### config.mk
export PLATFORM = asap7
export DESIGN_NAME = alusrcb_stage_flat
export DESIGN_NICKNAME = d
export VERILOG_FILES = /design/src/rtl/alusrcb_stage_if.sv /design/src/rtl/alusrcb_stage.sv /design/src/flat_wrapper.sv
export SDC_FILE = /design/constraint.sdc
export NUM_CORES = 1
export LEC_CHECK = 0
export ABC_AREA = 1
export BUFFER_PORTS_ARGS = -buffer_cell BUFx2_ASAP7_75t_R
export CORE_MARGIN = 1
export CORE_UTILIZATION = 30
export CORNER = BC
export CTS_CLUSTER_DIAMETER = 15
export DETAILED_ROUTE_END_ITERATION = 12
export GPL_ROUTABILITY_DRIVEN = 0
export PLACE_DENSITY = 0.63
export RECOVER_POWER = 25
export SLEW_MARGIN = 15
export SYNTH_ARGS = -nofsm -noshare
export SYNTH_HDL_FRONTEND = slang
export SYNTH_SLANG_ARGS = --single-unit
### constraint.sdc
# times in ps, capacitances in fF
create_clock -name clk -period 240 [get_ports clk]
set_input_delay 24 -clock clk [delete_from_list [all_inputs] [get_ports clk]]
set_output_delay 24 -clock clk [all_outputs]
set_load 10 [all_outputs]
### src/rtl/alusrcb_stage_if.sv
// Operand-B stage bundle: decode-side inputs, hazard-unit forwarding controls
// and the execute-side operand, store data and illegal-select status.
interface alusrcb_stage_if #(
  parameter int WIDTH = 32,
  parameter int CNT_W = 8
);
  logic             stall_e;
  logic             flush_e;
  logic             valid_d;
  logic [2:0]       alu_src_b_d;
  logic [WIDTH-1:0] imm_ext_d;
  logic [WIDTH-1:0] rd_data2_d;
  logic [1:0]       forward_b_e;
  logic [WIDTH-1:0] alu_result_m;
  logic [WIDTH-1:0] result_w;
  logic             valid_e;
  logic [WIDTH-1:0] src_b_e;
  logic [WIDTH-1:0] write_data_e;
  logic             illegal_sel_e;
  logic [CNT_W-1:0] illegal_cnt;

  modport master (
    output stall_e, flush_e, valid_d, alu_src_b_d, imm_ext_d, rd_data2_d,
           forward_b_e, alu_result_m, result_w,
    input  valid_e, src_b_e, write_data_e, illegal_sel_e, illegal_cnt
  );

  modport slave (
    input  stall_e, flush_e, valid_d, alu_src_b_d, imm_ext_d, rd_data2_d,
           forward_b_e, alu_result_m, result_w,
    output valid_e, src_b_e, write_data_e, illegal_sel_e, illegal_cnt
  );
endinterface

### src/rtl/alusrcb_stage.sv
// D/E pipeline register for ALU operand B with rs2 forwarding, operand-B
// select mux and a saturating counter of executed undefined select encodings.
module alusrcb_stage #(
  parameter int WIDTH   = 32,
  parameter int CONST_A = 4,
  parameter int CONST_B = 12,
  parameter int CNT_W   = 8
) (
  input  logic           clk,
  input  logic           reset,
  alusrcb_stage_if.slave bus
);

  localparam logic [2:0]       SEL_RS2  = 3'b000;
  localparam logic [2:0]       SEL_IMM  = 3'b010;
  localparam logic [2:0]       SEL_CA   = 3'b100;
  localparam logic [2:0]       SEL_CB   = 3'b110;
  localparam logic [WIDTH-1:0] CONST_AW = WIDTH'(CONST_A);
  localparam logic [WIDTH-1:0] CONST_BW = WIDTH'(CONST_B);
  localparam logic [CNT_W-1:0] CNT_MAX  = {CNT_W{1'b1}};

  logic             valid_q, valid_d;
  logic [2:0]       sel_q, sel_d;
  logic [WIDTH-1:0] imm_q, imm_d;
  logic [WIDTH-1:0] rd2_q, rd2_d;
  logic [CNT_W-1:0] cnt_q, cnt_d;

  logic [WIDTH-1:0] rs2_fwd;
  logic [WIDTH-1:0] src_b;
  logic             illegal_sel;

  // Flush wins over stall: a stalled-and-flushed slot still becomes a bubble.
  always_comb begin
    valid_d = valid_q;
    sel_d   = sel_q;
    imm_d   = imm_q;
    rd2_d   = rd2_q;
    if (bus.flush_e) begin
      valid_d = 1'b0;
      sel_d   = SEL_RS2;
      imm_d   = '0;
      rd2_d   = '0;
    end else if (!bus.stall_e) begin
      valid_d = bus.valid_d;
      sel_d   = bus.alu_src_b_d;
      imm_d   = bus.imm_ext_d;
      rd2_d   = bus.rd_data2_d;
    end
  end

  always_comb begin
    unique case (bus.forward_b_e)
      2'b01:   rs2_fwd = bus.result_w;
      2'b10:   rs2_fwd = bus.alu_result_m;
      default: rs2_fwd = rd2_q;
    endcase
  end

  always_comb begin
    unique case (sel_q)
      SEL_IMM: src_b = imm_q;
      SEL_CA:  src_b = CONST_AW;
      SEL_CB:  src_b = CONST_BW;
      default: src_b = rs2_fwd;
    endcase
  end

  // The four defined encodings are exactly the even ones.
  assign illegal_sel = valid_q & sel_q[0];

  // Counted on the edge the instruction leaves E, so a stall counts it once.
  always_comb begin
    cnt_d = cnt_q;
    if (illegal_sel && !bus.stall_e && (cnt_q != CNT_MAX)) begin
      cnt_d = cnt_q + 1'b1;
    end
  end

  always_ff @(posedge clk) begin
    if (reset) begin
      valid_q <= 1'b0;
      sel_q   <= SEL_RS2;
      imm_q   <= '0;
      rd2_q   <= '0;
      cnt_q   <= '0;
    end else begin
      valid_q <= valid_d;
      sel_q   <= sel_d;
      imm_q   <= imm_d;
      rd2_q   <= rd2_d;
      cnt_q   <= cnt_d;
    end
  end

  assign bus.valid_e       = valid_q;
  assign bus.src_b_e       = src_b;
  assign bus.write_data_e  = rs2_fwd;
  assign bus.illegal_sel_e = illegal_sel;
  assign bus.illegal_cnt   = cnt_q;

endmodule

### src/flat_wrapper.sv
// flat-port wrapper written by rule: the top's interface ports become plain ports
module alusrcb_stage_flat 
#(
  parameter int WIDTH   = 32,
  parameter int CONST_A = 4,
  parameter int CONST_B = 12,
  parameter int CNT_W   = 8
)
  (clk, reset, bus_stall_e, bus_flush_e, bus_valid_d, bus_alu_src_b_d, bus_imm_ext_d, bus_rd_data2_d, bus_forward_b_e, bus_alu_result_m, bus_result_w, bus_valid_e, bus_src_b_e, bus_write_data_e, bus_illegal_sel_e, bus_illegal_cnt);
  alusrcb_stage_if #(.WIDTH(WIDTH), .CNT_W(CNT_W)) bus_i ();
  input  logic clk;
  input  logic reset;
  input wire logic [$bits(bus_i.stall_e)-1:0] bus_stall_e;
  input wire logic [$bits(bus_i.flush_e)-1:0] bus_flush_e;
  input wire logic [$bits(bus_i.valid_d)-1:0] bus_valid_d;
  input wire logic [$bits(bus_i.alu_src_b_d)-1:0] bus_alu_src_b_d;
  input wire logic [$bits(bus_i.imm_ext_d)-1:0] bus_imm_ext_d;
  input wire logic [$bits(bus_i.rd_data2_d)-1:0] bus_rd_data2_d;
  input wire logic [$bits(bus_i.forward_b_e)-1:0] bus_forward_b_e;
  input wire logic [$bits(bus_i.alu_result_m)-1:0] bus_alu_result_m;
  input wire logic [$bits(bus_i.result_w)-1:0] bus_result_w;
  output wire logic [$bits(bus_i.valid_e)-1:0] bus_valid_e;
  output wire logic [$bits(bus_i.src_b_e)-1:0] bus_src_b_e;
  output wire logic [$bits(bus_i.write_data_e)-1:0] bus_write_data_e;
  output wire logic [$bits(bus_i.illegal_sel_e)-1:0] bus_illegal_sel_e;
  output wire logic [$bits(bus_i.illegal_cnt)-1:0] bus_illegal_cnt;
  assign bus_i.stall_e = bus_stall_e;
  assign bus_i.flush_e = bus_flush_e;
  assign bus_i.valid_d = bus_valid_d;
  assign bus_i.alu_src_b_d = bus_alu_src_b_d;
  assign bus_i.imm_ext_d = bus_imm_ext_d;
  assign bus_i.rd_data2_d = bus_rd_data2_d;
  assign bus_i.forward_b_e = bus_forward_b_e;
  assign bus_i.alu_result_m = bus_alu_result_m;
  assign bus_i.result_w = bus_result_w;
  assign bus_valid_e = bus_i.valid_e;
  assign bus_src_b_e = bus_i.src_b_e;
  assign bus_write_data_e = bus_i.write_data_e;
  assign bus_illegal_sel_e = bus_i.illegal_sel_e;
  assign bus_illegal_cnt = bus_i.illegal_cnt;
  alusrcb_stage #(.WIDTH(WIDTH), .CONST_A(CONST_A), .CONST_B(CONST_B), .CNT_W(CNT_W)) u_core (.clk(clk), .reset(reset), .bus(bus_i));
endmodule
==> impl_metrics.prom <==
# TYPE chip_impl_metric gauge
chip_impl_metric{name="netsw",unit="uW"} 495
chip_impl_metric{name="post_synth_xor_area_fraction",unit="%"} 0.691
chip_impl_metric{name="r2r_setup_slack",unit="ps"} 79
chip_impl_metric{name="count_of_max_cap_constraint_violations",unit=""} 0
chip_impl_info{name="rsz0062_at_grt",value="no"} 1
chip_impl_metric{name="synth.yosys.seq_area_share",unit="%"} 31.8
chip_impl_metric{name="worst-endpoint-required",unit="ps"} 216
chip_impl_metric{name="clock.fmax",unit="GHz"} 4.37
chip_impl_metric{name="grt.overflow.total",unit=""} 0
chip_impl_metric{name="cts_buffers",unit=""} 9
chip_impl_metric{name="insertion_delay_of_the_later_clocked_pin_in_the_worst_skew_pair",unit="ps"} 47
chip_impl_metric{name="clock_sinks",unit=""} 76
chip_impl_info{name="family_with_the_most_delay_on_the_worst_path",value="buffers and inverters"} 1
chip_impl_metric{name="ir_drop",unit="uV"} 3920
chip_impl_metric{name="dp_cells",unit=""} 809
chip_impl_metric{name="power.share.combinational",unit="%"} 36.3
chip_impl_metric{name="switching_share",unit="%"} 37.7
chip_impl_metric{name="fin_setup_tns",unit="ps"} 0
chip_impl_info{name="crit_path_start_kind",value="flop"} 1
chip_impl_metric{name="floorplan.die_area",unit="um^2"} 297
chip_impl_metric{name="final_layout_size_suffix_gt1_share",unit="%"} 62.9
chip_impl_metric{name="cpPeakStageDelay",unit="ps"} 45
chip_impl_metric{name="ctsLongestPathBuffers",unit=""} 2
chip_impl_info{name="crit-reg2reg-capture",value="u_core.bus.illegal_cnt[1]$_SDFFE_PP0P_"} 1
chip_impl_info{name="critPathLaunch",value="u_core.sel_q[2]$_SDFFE_PP0N_"} 1
chip_impl_info{name="hold_start",value="bus_rd_data2_d[11]"} 1
chip_impl_metric{name="finalWorstPathRequiredPeriod",unit="ps"} 229
chip_impl_info{name="crit-reg2reg-launch",value="u_core.bus.illegal_cnt[0]$_SDFFE_PP0P_"} 1
chip_impl_metric{name="yosysUniqueCellTypes",unit=""} 26
chip_impl_metric{name="critical_path.n_buffers_inverters",unit=""} 3
chip_impl_metric{name="total_wire_length_after_detailed_routing",unit="um"} 1900
chip_impl_metric{name="wl_m3",unit="um"} 862
chip_impl_info{name="tritoncts",value="built"} 1
chip_impl_metric{name="syn_inst",unit=""} 516
chip_impl_info{name="synth_comb_area_leader",value="simple AND/OR/NAND/NOR gates"} 1
chip_impl_metric{name="height_of_the_die",unit="um"} 17.2
chip_impl_metric{name="initial_core_util",unit="%"} 30.4
chip_impl_metric{name="fin_nets",unit=""} 920
chip_impl_metric{name="clk_pin_slew_worst_paths",unit="ps"} 20
chip_impl_metric{name="static-leakage-power",unit="nW"} 57.6
chip_impl_metric{name="route.layer.m2.wl",unit="um"} 781
chip_impl_metric{name="yosysWarningCount",unit=""} 1
chip_impl_metric{name="async_reset_ff_share",unit="%"} 0
chip_impl_info{name="synth.most_common_cell",value="DFFHQNx1"} 1
chip_impl_metric{name="drc",unit=""} 0
chip_impl_metric{name="std_cell_rows",unit=""} 56
chip_impl_info{name="run_status",value="finished, final reports clean"} 1
chip_impl_metric{name="synth.ff_latch_count",unit=""} 76
chip_impl_metric{name="dr.first_iter.drc_count",unit=""} 104
chip_impl_metric{name="wl_per_cell",unit="um"} 2.11
chip_impl_metric{name="syn_area",unit="um^2"} 69.6
chip_impl_metric{name="final_core_util",unit="%"} 40.5
chip_impl_metric{name="global_route_wire_length_before_repair",unit="um"} 2970
chip_impl_metric{name="area_fraction_in_compound_gates_after_synthesis",unit="%"} 25.4
chip_impl_metric{name="grt_max_degree",unit=""} 69
chip_impl_metric{name="critical_path_peak_fanout",unit=""} 19
chip_impl_metric{name="grt_use_total",unit="%"} 7.85
chip_impl_metric{name="synth_top_area_share",unit="%"} 31.8
chip_impl_metric{name="clock_power_share",unit="%"} 24.7
chip_impl_metric{name="cts-htree-levels",unit=""} 3
chip_impl_metric{name="post-route-cell-area",unit="um^2"} 92.9
chip_impl_info{name="timing.critical_path.cells",value="INVx1, BUFx4f, OR4x1, NAND2x2, BUFx2"} 1
chip_impl_metric{name="hpwlAfterDp",unit="um"} 1410
chip_impl_metric{name="first_global_vias",unit=""} 5757
chip_impl_info{name="critPathKind",value="reg2out"} 1
chip_impl_info{name="synthTopCellsByCount",value="DFFHQNx1, NAND2x1, OA211x2, OAI21x1, NOR2x2"} 1
chip_impl_info{name="leading_post_synthesis_cells_by_cell_area",value="DFFHQNx1, OA211x2, NAND2x1"} 1
chip_impl_metric{name="p_int",unit="uW"} 818
chip_impl_info{name="ys_dominant_reg_cell",value="DFFHQNx1"} 1
chip_impl_metric{name="synthAdderAreaFrac",unit="%"} 0
chip_impl_metric{name="nFillCells",unit=""} 1145
chip_impl_metric{name="m4_wirelength",unit="um"} 169
chip_impl_metric{name="place.port_buffers",unit=""} 211
chip_impl_metric{name="ant_nets",unit=""} 0
chip_impl_metric{name="drt_first_pass_iters",unit=""} 4
chip_impl_info{name="cp_capture_type",value="output pin"} 1
chip_impl_metric{name="vias",unit=""} 5789
chip_impl_info{name="cts_root_buffer",value="BUFx4"} 1
chip_impl_metric{name="timing.critical_path.arrival",unit="ps"} 205
chip_impl_metric{name="report.final.setup_viol",unit=""} 0
chip_impl_metric{name="vias_per_inst",unit=""} 6.44
chip_impl_metric{name="maxSlewViolCount",unit=""} 0
chip_impl_metric{name="power_density",unit="mW/mm^2"} 14100
chip_impl_metric{name="antenna-diode-count",unit=""} 0
chip_impl_metric{name="p_seq_share",unit="%"} 39.1
chip_impl_metric{name="mappedNetlistNets",unit=""} 654
chip_impl_metric{name="report.final.hold_viol_count",unit=""} 0
chip_impl_info{name="cp_slowest_cell",value="DFFHQNx1"} 1
chip_impl_metric{name="max-slew-margin-rel",unit="%"} 34.8
chip_impl_info{name="worstHoldPathType",value="in2reg"} 1
chip_impl_metric{name="placement.cell_area",unit="um^2"} 85.7
chip_impl_metric{name="area_growth",unit="%"} 33.4
chip_impl_metric{name="reg2regPathDepth",unit=""} 6
chip_impl_info{name="synth_top_cell_by_area",value="DFFHQNx1"} 1
chip_impl_metric{name="critical_path_depth",unit=""} 5
chip_impl_metric{name="post_synth_and_or_nand_nor_area_fraction",unit="%"} 34.4
chip_impl_metric{name="syn-mean-instance-area",unit="um^2"} 0.135
chip_impl_metric{name="timing.clock.skew",unit="ps"} 2.08
chip_impl_metric{name="seq_area",unit="um^2"} 22.2
chip_impl_info{name="crit_end",value="bus_src_b_e[22]"} 1
chip_impl_metric{name="core_region_area",unit="um^2"} 229
chip_impl_metric{name="total_power",unit="mW"} 1.31
chip_impl_metric{name="least_margin_pin_slew",unit="ps"} 209
chip_impl_metric{name="footprint_of_the_multi_input_gates",unit="um^2"} 42.1
chip_impl_metric{name="final_min_period_over_clock_period",unit="%"} 95.4
chip_impl_metric{name="die_width",unit="um"} 17.2
chip_impl_metric{name="fin_cells",unit=""} 899
chip_impl_metric{name="boundaryPins",unit=""} 212
[worst register-to-register path, delay by kind of cell (launching register included)]
| family | cells | stage delay, ps |
|---|---|---|
| AOI/OAI and AO/OA | 2 | 33 |
| buffers and inverters | 1 | 22 |
| and+or+nand+nor | 3 | 51 |
| DFF | 1 | 50 |
[per-layer routing]
| metal | share of wire (%) | vias up | track usage [%] |
|---|---|---|---|
| M1 | - | 2326 | - |
| M2 | 41 | 3019 | 17.8 |
| M3 | 45 | 333 | 15.0 |
| M4 | 8.9 | 111 | 3.14 |
| M5 | 4.5 | 0 | 2.41 |
| M6 | 0 | 0 | 0 |
| M7 | 0 | - | 0 |
[placed cells by master (no fill, tap or decap), drive strengths merged]
master,n
OA21,8
NAND2,105
AOI21,7
DFFHQN,76
OA211,64
NOR2,50
BUF,312
AO22,32
OAI21,37
AND2,1
XOR2,3
AND3,1
NAND3,3
INV,25
OR2,32
AO21,1
OR4,30
[how the worst min path moves through the flow]
stage | to | slack (ps) | cells after the start
floorplan | u_core.bus.illegal_cnt[1]$_SDFFE_PP0P_ | 35 | 2
global placement | u_core.bus.illegal_cnt[1]$_SDFFE_PP0P_ | 41 | 2
CTS | u_core.rd2_q[11]$_SDFFE_PP0N_ | 3 | 3
detailed placement | u_core.bus.illegal_cnt[1]$_SDFFE_PP0P_ | 41 | 2
finish | u_core.rd2_q[11]$_SDFFE_PP0N_ | 5 | 3
global route | u_core.rd2_q[11]$_SDFFE_PP0N_ | 0.9 | 3
[state kept, by name (all words and copies together), names as in the netlist]
signal / flops
u_core.bus.illegal_cnt: 8
u_core.imm_q: 32
u_core.bus.valid_e: 1
u_core.sel_q: 3
u_core.rd2_q: 32
[power groups by stage]
stage	registers (mW)	logic [mW]	clock network, mW
after floorplan	0.530	0.346	0
after global placement	0.531	0.448	0
after detailed placement	0.531	0.449	0
after CTS	0.513	0.477	0.330
after global routing	0.514	0.493	0.343
final	0.513	0.476	0.324
[cells by family after synthesis]
logic type | after synthesis
buffers and inverters | 66
and+or+nand+nor | 222
DFF | 76
xor gates and xnor gates | 3
AOI/OAI and AO/OA | 149
[final cells by class]
class / instances / area share [%]
clock inverter: 5 / 0.455
timing repair buffer: 301 / 24.5
sequential: 76 / 23.9
tap: 112 / 3.52
clock buffer: 11 / 1.32
multi-input combinational: 374 / 45.4
inverter: 20 / 1.02
[timing repair]
action / CTS / global route
endpoints found under the setup margin: 32 / 31
endpoints found under the hold margin: 72 / 0
resized for setup: 4 / 6
hold buffers: 72 / 0
pin swaps: 0 / 1
setup buffers: 1 / 1
[stage by stage]
stage               hold slack (ps)  setup slack (ps)
CTS                            2.87             0.126
floorplan                      34.7              61.1
finish                         4.56              11.1
detailed placement             41.0              35.7
global placement               40.7              36.2
global route                  0.897           0.00627
(Power assumes the default switching activity.)
